`config.mk`:
```
export PLATFORM = ihp-sg13g2
export DESIGN_NAME = core_busif
export DESIGN_NICKNAME = d
export VERILOG_FILES = /design/src/rtl/core_busif_pkg.sv /design/src/rtl/core_busif.sv
export SDC_FILE = /design/constraint.sdc
export NUM_CORES = 1
export LEC_CHECK = 0
export BUFFER_PORTS_ARGS = -buffer_cell sg13g2_buf_4
export CORE_MARGIN = 20
export CORE_UTILIZATION = 50
export DETAILED_ROUTE_END_ITERATION = 8
export PLACE_DENSITY = 0.78
export SLEW_MARGIN = 30
export SYNTH_ARGS = -nofsm -noshare
export SYNTH_HDL_FRONTEND = slang
export SYNTH_SLANG_ARGS = --single-unit
```
`constraint.sdc`:
```
create_clock -name clock -period 4.17 [get_ports clock]
set_input_delay 0.6255 -clock clock [delete_from_list [all_inputs] [get_ports clock]]
set_output_delay 0.6255 -clock clock [all_outputs]
set_load 0.005 [all_outputs]
```
`src/rtl/core_busif_pkg.sv`:
```
// Shared definitions for the core bus interface: FSM encoding and default timeout.
package core_busif_pkg;

  typedef enum logic [1:0] {
    StIdle  = 2'd0,
    StFetch = 2'd1,
    StData  = 2'd2
  } busif_state_e;

  localparam int unsigned DefaultTimeout = 255;

endpackage

```
`src/rtl/core_busif.sv`:
```
// Core-to-memory bus interface: arbitrates instruction fetch and load/store onto one
// request/ready bus, with data priority, wait counting and a sticky timeout flag.
module core_busif
  import core_busif_pkg::*;
#(
  parameter int unsigned TIMEOUT = DefaultTimeout
) (
  input  logic        clock,
  input  logic        reset,
  input  logic [31:0] inst_addr,
  output logic [31:0] inst_in,
  input  logic [31:0] data_addr,
  input  logic [31:0] data_out,
  input  logic [3:0]  data_w,
  input  logic        data_access,
  output logic [31:0] data_in,
  output logic        stall,
  output logic        mwait,
  output logic [31:0] mem_addr,
  output logic [31:0] mem_wdata,
  output logic [3:0]  mem_be,
  output logic        mem_we,
  output logic        mem_req,
  input  logic [31:0] mem_rdata,
  input  logic        mem_ready,
  output logic        bus_err
);

  localparam int unsigned CntW = $clog2(TIMEOUT + 1);

  busif_state_e  state_q, state_d;
  logic [CntW-1:0] cnt_q, cnt_d;
  logic          pend_q, pend_d;
  logic          bus_err_q, bus_err_d;
  logic [29:0]   addr_q, addr_d;
  logic [31:0]   wdata_q, wdata_d;
  logic [3:0]    be_q, be_d;
  logic [31:0]   inst_q, inst_d;
  logic [31:0]   din_q, din_d;

  logic        in_idle, in_fetch, in_data;
  logic        waiting, timeout, complete;
  logic        pend_set, data_done;
  logic [31:0] rdata;

  // Byte offsets never reach the bus; addresses are always word-aligned.
  logic unused_addr_bits;
  assign unused_addr_bits = ^{inst_addr[1:0], data_addr[1:0]};

  always_comb begin
    in_idle   = (state_q == StIdle);
    in_fetch  = (state_q == StFetch);
    in_data   = (state_q == StData);
    waiting   = ~in_idle & ~mem_ready;
    timeout   = waiting & (cnt_q == CntW'(TIMEOUT - 1));
    complete  = ~in_idle & (mem_ready | timeout);
    rdata     = mem_ready ? mem_rdata : 32'h0;
    // The IDLE cycle takes no requests so mwait stays low there.
    pend_set  = data_access & ~pend_q & ~in_idle;
    data_done = in_data & complete;
  end

  always_comb begin
    pend_d    = data_done ? 1'b0 : (pend_q | pend_set);
    addr_d    = pend_set ? data_addr[31:2] : addr_q;
    wdata_d   = pend_set ? data_out : wdata_q;
    be_d      = pend_set ? data_w : be_q;
    inst_d    = (in_fetch & complete) ? rdata : inst_q;
    din_d     = data_done ? rdata : din_q;
    bus_err_d = bus_err_q | timeout;
    if (complete) begin
      cnt_d = '0;
    end else if (waiting) begin
      cnt_d = cnt_q + 1'b1;
    end else begin
      cnt_d = cnt_q;
    end
  end

  always_comb begin
    state_d = state_q;
    unique case (state_q)
      StIdle:         state_d = StFetch;
      StFetch, StData: begin
        if (complete) begin
          state_d = pend_d ? StData : StFetch;
        end
      end
      default:        state_d = StIdle;
    endcase
  end

  always_ff @(posedge clock or posedge reset) begin
    if (reset) begin
      state_q <= StIdle;
    end else begin
      state_q <= state_d;
    end
  end

  always_ff @(posedge clock or posedge reset) begin
    if (reset) begin
      cnt_q     <= '0;
      pend_q    <= 1'b0;
      bus_err_q <= 1'b0;
      addr_q    <= '0;
      wdata_q   <= '0;
      be_q      <= '0;
      inst_q    <= '0;
      din_q     <= '0;
    end else begin
      cnt_q     <= cnt_d;
      pend_q    <= pend_d;
      bus_err_q <= bus_err_d;
      addr_q    <= addr_d;
      wdata_q   <= wdata_d;
      be_q      <= be_d;
      inst_q    <= inst_d;
      din_q     <= din_d;
    end
  end

  always_comb begin
    mem_req   = ~in_idle;
    mem_addr  = in_data ? {addr_q, 2'b00} : {inst_addr[31:2], 2'b00};
    mem_wdata = wdata_q;
    mem_be    = in_data ? be_q : 4'b0000;
    mem_we    = in_data & (|be_q);
    inst_in   = inst_d;
    data_in   = din_d;
    stall     = in_idle | (waiting & ~timeout) | (pend_q & ~data_done);
    mwait     = pend_set | (pend_q & ~data_done);
    bus_err   = bus_err_q;
  end

endmodule

```
Yosys cells after proc, flatten, opt, wreduce, memory -nomap -nowiden
Cells that the tools add are included.
{"block": "op_classes", "n_mux": 11, "eq_ne": 4, "add_sub_neg": 1, "bitwise_logic": 21, "n_reduce_logical": 4}
{"cell": "2-to-1 mux 32 bit", "count": 4}
{"cell": "2-to-1 mux 8 bit", "count": 2}
{"cell": "bitwise AND 1 bit", "count": 10}
{"cell": "adder 8 x 1 -> 8 bit (second input constant)", "count": 1}
{"cell": "equality test 8 bit (second input constant)", "count": 1}
{"cell": "OR 1 bit", "count": 6}
{"cell": "inverter 1 bit", "count": 5}
{"cell": "2-to-1 mux 2 bit", "count": 2}
{"cell": "2-to-1 mux 4 bit", "count": 1}
{"cell": "one-hot mux 2 bit (2 select lines)", "count": 1}
{"cell": "OR reduction 4 bit", "count": 1}
{"cell": "equality test 2 x 1 -> 1 bit (second input constant)", "count": 1}
{"cell": "equality test 2 bit (second input constant)", "count": 1}
{"cell": "zero test 2 bit", "count": 1}
{"cell": "!= test 2 bit (second input constant)", "count": 1}
{"cell": "nonzero test 2 bit", "count": 1}
{"cell": "OR reduction 2 bit", "count": 1}
{"cell": "2-to-1 mux 1 bit", "count": 1}
{"block": "word_totals", "register_bits": 142, "out_inout_bits": 137}

Depth between registers and ports, before layout
Gate-level depths: netlist of the first run.
{"block": "depth", "word_depth": 11, "depth_mapped": 9, "depth_no_buf": 5}

Least setup slack after synthesis of the first run
OpenSTA, ideal clock, no wires.
{"block": "synth_timing", "kind": "in2out", "startpoint": "input port mem_ready", "endpoint": "output port inst_in[10]", "t_arrival_ns": 1.232, "setup_slack_ns": 2.313, "n_path_buf": 3, "stages": 6, "path_cell_list": "buf_1 > inv_1 > buf_2 > a21oi_2 > buf_8 > o21ai_1"}
{"block": "synth_via", "elab_chain_cells": 7, "elab_cells_between_ends": 8}
{"element": "start: declaration", "line": "core_busif.sv:25", "text": "input logic mem_ready,"}
{"element": "inverter 1 bit", "line": "core_busif.sv:54", "text": "waiting = ~in_idle & ~mem_ready;"}
{"element": "bitwise AND 1 bit", "line": "core_busif.sv:54"}
{"element": "bitwise AND 1 bit", "line": "core_busif.sv:55", "text": "timeout = waiting & (cnt_q == CntW'(TIMEOUT - 1));"}
{"element": "OR 1 bit", "line": "core_busif.sv:56", "text": "complete = ~in_idle & (mem_ready | timeout);"}
{"element": "bitwise AND 1 bit", "line": "core_busif.sv:56"}
{"element": "bitwise AND 1 bit", "line": "core_busif.sv:68", "text": "inst_d = (in_fetch & complete) ? rdata : inst_q;"}
{"element": "2-to-1 mux 32 bit (*)", "line": "core_busif.sv:68"}
{"element": "end: declaration", "line": "core_busif.sv:11", "text": "output logic [31:0] inst_in,"}
Mark *: on every way between the ends. The rest lies on a longest branch, timed or not.

Worst setup path after layout of the first run
{"block": "layout_timing", "startpoint": "register cnt_q[2]", "endpoint": "output port data_in[3]"}
{"block": "layout_via", "elab_chain_cells": 6}
{"element": "start: declaration", "line": "core_busif.sv:32", "text": "logic [CntW-1:0] cnt_q, cnt_d;"}
{"element": "start signal: assignment", "line": "core_busif.sv:112", "text": "cnt_q <= cnt_d;"}
{"element": "equality test 8 bit", "line": "core_busif.sv:55"}
{"element": "bitwise AND 1 bit", "line": "core_busif.sv:55"}
{"element": "OR 1 bit", "line": "core_busif.sv:56"}
{"element": "bitwise AND 1 bit", "line": "core_busif.sv:56"}
{"element": "bitwise AND 1 bit", "line": "core_busif.sv:60", "text": "data_done = in_data & complete;"}
{"element": "2-to-1 mux 32 bit", "line": "core_busif.sv:69", "text": "din_d = data_done ? rdata : din_q;"}
{"element": "end: declaration", "line": "core_busif.sv:16", "text": "output logic [31:0] data_in,"}
No other way between the ends.

==> results.cfg, run 1 <==
[route]
drt_iter0_drc = 364
drc = 0
dr.pass1.iters = 4
dr_wl_metal4_um = 844
wl_per_cell_um = 31.1
wl_metal2_um = 16700
ant_nets = 0
vias_per_cell = 5.77
wl_um = 28400
num_vias = 5266
wl_metal3_um = 10900

[place]
portBuffers = 266
place.gp.congestion = 0.578
dpl.hpwl_um = 22800
postPlaceCellArea_um2 = 15300

[grt]
gr-total-overflow = 0
grt_max_degree = 17
grt_pass1_vias = 5530
antenna_found_initial = 0
grt_pass1_wl_um = 42100
grtUsageTotal_pct = 10.3

[sta]
fmax_mhz = 358
tightest_slew_ns = 0.350
fin_tns_setup_ns = 0
maxSlewViolCount = 0
skew_ns = 0.00739
hold_viol = 0
drv_fanout = 1
slew_headroom_pct = 86.0
setup-violations-final = 0
fin_crit_ns = 2.79
rsz0062_at_grt = false
period_share_pct = 66.9

[setup_path]
critPathRequiredTime_ns = 3.54
cp-start-kind = register
crit_arrival_ns = 2.16
critPathKind = register to output port
critPathCaptureType = output port
critPathMaxFanout = 8
r2r_slack_ns = 2.08

[clock_tree]
hold_buffers = 0
htreeDepth = 5
clk-insertion-delay-late_ns = 0.37
cts-root-buf = buf_8
post_cts_resize_count = 0
cts_buffers = 49
clock_sinks = 142
postCtsSetupBuffers = 0
path_clk_slew_ns = 0.02
cts_tree = done
cts.path.max_buffers = 3

[cells_and_area]
final_nets = 1037
design_area_um2 = 16900
fill_cells = 884
diodes = 0
area_growth_pct = 46.9
drive_gt1_share_pct = 35.0

[power]
power_density_nw_per_um2 = 368
p_leak_nw = 509
vdd_drop_max_uv = 11600

[floorplan]
die_w_um = 192
pin_count = 273
core_um2 = 22300
die_h_um = 192
initial_core_util_pct = 51.6
n_tap_cell = 0
die_area_um2 = 36800
num_rows = 39

[synth]
syn_inst = 558
syn_area_per_cell_um2 = 20.6
synthTopCellsByArea = dfrbpq_1 (60%), mux2_1 (15%), nand3_1 (6.0%)
synth_top_cells_by_count = dfrbpq_1 (142), mux2_1 (97), inv_1 (76), nand3_1 (76), o21ai_1 (71)
yosys.area.top_type = dfrbpq_1
synth.most_common_cell = dfrbpq_1
ys.flop_type = dfrbpq_1
synth_top_area_share_pct = 60.4
synth_cell_types = 25
syn_area_um2 = 11500
synth-seq-cells = 142
ys_warn_count = 1
yosysSeqAreaShare_pct = 60.4

[min_path]
hp-class = register to register

[run]
maxCapViolCount = 0

[status]
violations = max-fanout violations
status = finished with violations
==> critical path: stages, from the launching register on <==
cell	delay [ns]
dfrbpq_1	0.24
and4_2	0.23
nand3_1	0.31
a21oi_2	0.30
buf_1	0.25
buf_1	0.23
o21ai_1	0.14
buf_4	0.11
==> final timing paths <==
path / cells past startpoint / from / to
setup / recovery: 7 / cnt_q[2] / data_in[3]
hold / removal: 1 / bus_err / bus_err
setup reg to reg: 9 / state_q[1] / mem_wdata[11]
hold reg to reg: 1 / bus_err / bus_err
max in group asynchronous: 6 / reset / be_q[1]
min in group asynchronous: 2 / reset / din_q[2]
==> through the flow <==
stage | cells | util (%) | power [mW] | hold slack, ns | worst slack (ns)
6_report | 913 | 75.9 | 6.23 | 0.300 | 1.38
5_1_grt | 913 | 75.9 | 6.49 | 0.308 | 1.25
4_1_cts | 913 | 75.9 | 6.27 | 0.295 | 1.40
3_5_place_dp | 850 | 68.8 | 4.62 | 0.284 | 1.67
3_3_place_gp | 850 | 68.8 | 4.56 | 0.286 | 1.72
2_1_floorplan | 559 | - | 3.66 | 0.269 | 0.914
==> placed cells by master (no fill, tap or decap), types with 2 or more instances in the layout <==
cell / instances
nand3_1: 76
o21ai_1: 71
nor2_1: 10
a21oi_1: 6
a21oi_2: 2
a22oi_1: 4
buf_16: 16
nand2_1: 9
buf_8: 33
nand4_1: 6
tielo: 2
and2_1: 5
buf_4: 266
dfrbpq_1: 142
inv_1: 90
buf_1: 67
nor4_1: 2
mux2_1: 97
and3_1: 2
==> state kept, by name, indices dropped and copies added, names as in the netlist <==
signal,count
pend_q,1
din_q,32
mem_wdata,32
inst_q,32
state_q,2
addr_q,30
cnt_q,8
be_q,4
bus_err,1
==> kinds of logic after synthesis <==
group	count (synthesis)	synth area share (%)
AOI/OAI and AO/OA	84	6.81
buffers and inverters	119	8.32
DFF	142	60.4
muxes	97	15.3
other	1	0.0631
and+or+nand+nor	115	9.08
==> final cells by class <==
type / instances / area [µm²] / area share, %
timing repair buffer: 334 / 4360 / 25.8
tie: 2 / 14.5 / 0.0858
multi-input combinational: 296 / 3590 / 21.2
inverter: 76 / 414 / 2.45
clock inverter: 14 / 76.2 / 0.451
clock buffer: 49 / 1500 / 8.89
sequential: 142 / 6960 / 41.1
==> per-layer routing <==
metal   GRT usage [%]  share of wire (%)
Metal4              0                3.0
Metal3           13.7                 38
Metal5              0                  0
Metal2           29.3                 59
==> power breakdown <==
group	internal, mW	switching (mW)
Clock	1.15	0.484
Combinational	0.988	0.702
Sequential	2.72	0.189
Total	4.85	1.37
Note: power is estimated with default switching activity, not from simulation.
==> inputs of run 2 (changes only) <==
- clock period: 4.17 -> 2.59 ns (I/O delays scaled with it)
==> run 2 against run 1 <==
Core utilization grew 0.20 points. Clock skew is 0.0011 ns lower. First-iteration DRC count up 3.0%. The flow still finishes with violations (max-fanout violations).
==> results.cfg, run 2 (synthesized netlist as in run 1, its figures left out) <==
[grt]
antenna_found_initial = 0
busiest_layer = Metal2
grtUsageTotal_pct = 10.2
use_metal2_pct = 27.8
grt_pass1_wl_um = 42000
gr-total-overflow = 0
grt_pass1_vias = 5674
grtUsagemetal3_pct = 14.5
grt_max_degree = 17
use_metal4_pct = 0.0980

[clock_tree]
cts_buffers = 49
path_clk_slew_ns = 0.02
hold_buffers = 0
cts.path.max_buffers = 3
clock_sinks = 142
cts-root-buf = buf_8
clk-insertion-delay-late_ns = 0.36
post_cts_resize_count = 0
htreeDepth = 5
postCtsSetupBuffers = 0
cts_tree = done

[power]
power_density_nw_per_um2 = 590
p_leak_nw = 511
vdd_drop_max_uv = 11500

[setup_path]
cp_num_buf_inv = 3
critPathRequiredTime_ns = 2.20
rr_startpoint = cnt_q[2]
cp-startpoint = cnt_q[2]
r2r-end = inst_q[7]
critical_path.top_delay_family = buffers and inverters
crit_cells = 7
crit_path_cell_trace = and4_2, nand3_1, a21oi_2, buf_1, buf_1, o21ai_1, buf_4
r2r_slack_ns = 0.90
crit_path_end = inst_in[7]
critPathKind = register to output port
cp_slowest_cell = nand3_1
r2r_cells = 6
cp-start-kind = register
critPathCaptureType = output port
max_stage_delay_ns = 0.28
crit_arrival_ns = 2.01
critPathMostFrequentCell = buf_1
critPathMaxFanout = 8

[sta]
tightest_slew_ns = 0.433
fin_tns_setup_ns = 0
skew_ns = 0.00629
drv_fanout = 1
slew_headroom_pct = 82.7
maxSlewViolCount = 0
fin_crit_ns = 2.40
period_share_pct = 92.6
hold_viol = 0
setup-violations-final = 0
rsz0062_at_grt = false
fmax_mhz = 417
setup_ws_ns = 0.192

[route]
num_vias = 5273
drc = 0
dr.pass1.iters = 4
drt_iter0_drc = 375
vias_per_cell = 5.74
wl_um = 28300
wl_per_cell_um = 30.8
ant_nets = 0

[cells_and_area]
drive_gt1_share_pct = 34.8
layout_common_cells = buf_4 (266), dfrbpq_1 (142), mux2_1 (97)
diodes = 0
final_common_cell = buf_4
area_growth_pct = 47.3
fill_cells = 855
final_nets = 1043

[min_path]
hp-class = input port to register

[place]
dpl.hpwl_um = 22900
post-place-ws_ns = 0.549
place.gp.congestion = 0.596
portBuffers = 266

[floorplan]
pin_count = 273
initial_core_util_pct = 51.6
die_w_um = 192
num_rows = 39
n_tap_cell = 0
core_um2 = 22300
die_area_um2 = 36800
die_h_um = 192

[status]
status = finished with violations
violations = max-fanout violations

[run]
maxCapViolCount = 0
==> run 2: worst min-delay path by stage <==
stage | cells past startpoint | end | start | slack (ns)
after floorplan | 1 | cnt_q[7] | cnt_q[7] | 0.27
after global placement | 1 | cnt_q[7] | cnt_q[7] | 0.28
after detailed placement | 2 | din_q[11] | din_q[11] | 0.30
after CTS | 2 | addr_q[23] | data_addr[25] | 0.19
after global routing | 2 | addr_q[20] | data_addr[22] | 0.18
final | 2 | addr_q[23] | data_addr[25] | 0.21
==> run 2: metal layers <==
metal	wire length, µm	up-vias
Metal1	-	2707
Metal2	16400	2464
Metal3	11300	100
Metal4	645	2
Metal5	13	-
==> run 2: cell type report <==
type / count / area, µm² / area share [%]
Clock buffer: 49 / 1500 / 8.87
Inverter: 76 / 415 / 2.45
Sequential cell: 142 / 6960 / 41.0
Tie cell: 2 / 14.5 / 0.0856
Clock inverter: 14 / 76.2 / 0.449
Multi-Input combinational cell: 296 / 3590 / 21.2
Timing Repair Buffer: 340 / 4400 / 25.9
==> run 2: through the flow <==
step                area, µm²  hold WS, ns  util [%]  instances  total power, mW
finish                  17000        0.215      76.1        919             10.0
CTS                     16900        0.194      75.9        914             10.1
detailed placement      15300        0.305      68.8        851             7.43
floorplan               11500        0.269         -        559             5.88
global placement        15300        0.282      68.8        851             7.35
global route            17000        0.185      76.1        919             10.4
==> run 2: report_power, final <==
part,switching (mW),internal [mW],total (mW)
sequential,0.312,4.38,4.69
clock,0.764,1.84,2.61
combinational,1.12,1.59,2.71
==> inputs of run 3 (changes only) <==
- GPL_TIMING_DRIVEN: unset -> 0
- RECOVER_POWER: unset -> 100
==> run 3 against run 2 <==
Setup slack got worse by 0.019 ns. Clock skew decreased by 0.0014 ns. Combinational power decreased by 2%. Non-clock buffer count increased by 28. Core utilization increased by 1.1 points. Final area increased by 1.5%. Register-to-register slack got worse by 0.11 ns. Critical path depth increased by 3. Global-route usage increased by 0.87 points. The run still ends with max-fanout violations unresolved. Routed wire length increased by 8.3%. Largest power group unchanged.
==> results.cfg, run 3 (synthesized netlist as in run 1, its figures left out) <==
[floorplan]
pin_count = 273
num_rows = 39
die_h_um = 192
die_w_um = 192
core_um2 = 22300
n_tap_cell = 0
initial_core_util_pct = 51.6
die_area_um2 = 36800

[clock_tree]
hold_buffers = 0
htreeDepth = 5
cts_tree = done
clk-insertion-delay-late_ns = 0.37
clock_sinks = 142
postCtsSetupBuffers = 0
cts-root-buf = buf_8
post_cts_resize_count = 0
cts_buffers = 49
cts.path.max_buffers = 3
path_clk_slew_ns = 0.03

[sta]
slew_headroom_pct = 87.0
hold_viol = 0
rsz0062_at_grt = false
drv_fanout = 1
setup-violations-final = 0
fin_crit_ns = 2.42
fin_tns_setup_ns = 0
fmax_mhz = 414
period_share_pct = 93.3
tightest_slew_ns = 0.327
skew_ns = 0.00491
maxSlewViolCount = 0
setup_ws_ns = 0.173

[route]
drt_iter0_drc = 343
num_vias = 5580
wl_per_cell_um = 32.4
vias_per_cell = 5.89
wl_um = 30700
ant_nets = 0
dr.pass1.iters = 4
drc = 0

[grt]
grt_max_degree = 17
gr-total-overflow = 0
grtUsageTotal_pct = 11.1
antenna_found_initial = 0
grt_pass1_vias = 5882
grt_pass1_wl_um = 45200

[power]
power_density_nw_per_um2 = 578
vdd_drop_max_uv = 13800
p_leak_nw = 477

[min_path]
min_to = inst_q[11]
whs_path_depth = 3
hp-start = mem_rdata[11]
hp-class = input port to register

[setup_path]
crit_arrival_ns = 2.03
crit_path_cell_trace = buf_8, buf_1, and4_1, nand3_1, buf_4, a21oi_2, buf_8, buf_1, o21ai_1, buf_4
r2r_slack_ns = 0.79
cp_slowest_cell = a21oi_2
rr_startpoint = state_q[1]
critPathCaptureType = output port
r2r-end = addr_q[9]
r2r_cells = 10
critPathMaxFanout = 8
max_stage_delay_ns = 0.23
critPathRequiredTime_ns = 2.20
critPathKind = register to output port
cp-start-kind = register

[place]
place.gp.congestion = 0.599
post-place-ws_ns = 0.585
placed_cells = 884
postPlaceCellArea_um2 = 15800
portBuffers = 265
dpl.hpwl_um = 24600

[cells_and_area]
design_area_um2 = 17200
final_common_cell = buf_4
stdcell_count = 947
final_nets = 1071
diodes = 0
area_growth_pct = 49.5
fill_cells = 874
regArea_um2 = 6960
layout_common_cells = buf_4 (158), dfrbpq_1 (142), buf_1 (99)
multiInputGateArea_um2 = 3580
drive_gt1_share_pct = 22.8

[run]
maxCapViolCount = 0

[status]
violations = max-fanout violations
status = finished with violations
==> run 3: how the worst max path moves through the flow <==
stage | startpoint | endpoint | slack, ns | depth (start not counted)
2_1_floorplan | reset | addr_q[0] | 0.76 | 1
3_3_place_gp | reset | inst_q[30] | 0.28 | 2
3_5_place_dp | cnt_q[1] | data_in[16] | 0.58 | 10
4_1_cts | cnt_q[1] | data_in[10] | 0.18 | 10
5_1_grt | cnt_q[1] | inst_in[18] | 0.03 | 10
6_report | cnt_q[1] | data_in[17] | 0.17 | 10
==> run 3: area by class of cell <==
type | count | area share, %
Sequential cell | 142 | 40.4
Timing Repair Buffer | 325 | 24.7
Multi-Input combinational cell | 296 | 20.8
Clock buffer | 49 | 8.74
Inverter | 76 | 2.40
Buffer | 43 | 2.35
Clock inverter | 14 | 0.443
Tie cell | 2 | 0.0844
==> run 3: through the flow <==
| step | total power, mW | hold WS, ns | util, % |
|---|---|---|---|
| after CTS | 10.3 | 0.196 | 78.0 |
| after floorplan | 5.88 | 0.269 | - |
| final | 9.95 | 0.215 | 77.2 |
| after global routing | 10.4 | 0.184 | 77.2 |
| after detailed placement | 7.61 | 0.284 | 70.9 |
| after global placement | 7.45 | 0.280 | 68.9 |
==> run 3: where the power goes <==
| part | internal [mW] | total [mW] | switching (mW) |
|---|---|---|---|
| logic | 1.51 | 2.66 | 1.15 |
| clock network | 1.84 | 2.63 | 0.786 |
| registers | 4.38 | 4.66 | 0.282 |
==> run 3: metal layers <==
layer   global-route usage [%]  share of wire [%]  vias up  wire length [µm]
Metal5                       0                  0        -                 0
Metal4                   0.221                2.7        0               826
Metal3                    15.1                 39      135             12100
Metal2                    30.8                 58     2669             17800
Metal1                       -                  -     2776                 -
==> run 3: worst max-delay path, delay by kind of cell (launching register included) <==
family,cells,cell delay [ns]
flip-flops,1,0.18
AO/OA/AOI/OAI,2,0.37
AND/OR/NAND/NOR,2,0.33
buffers and inverters,6,0.78
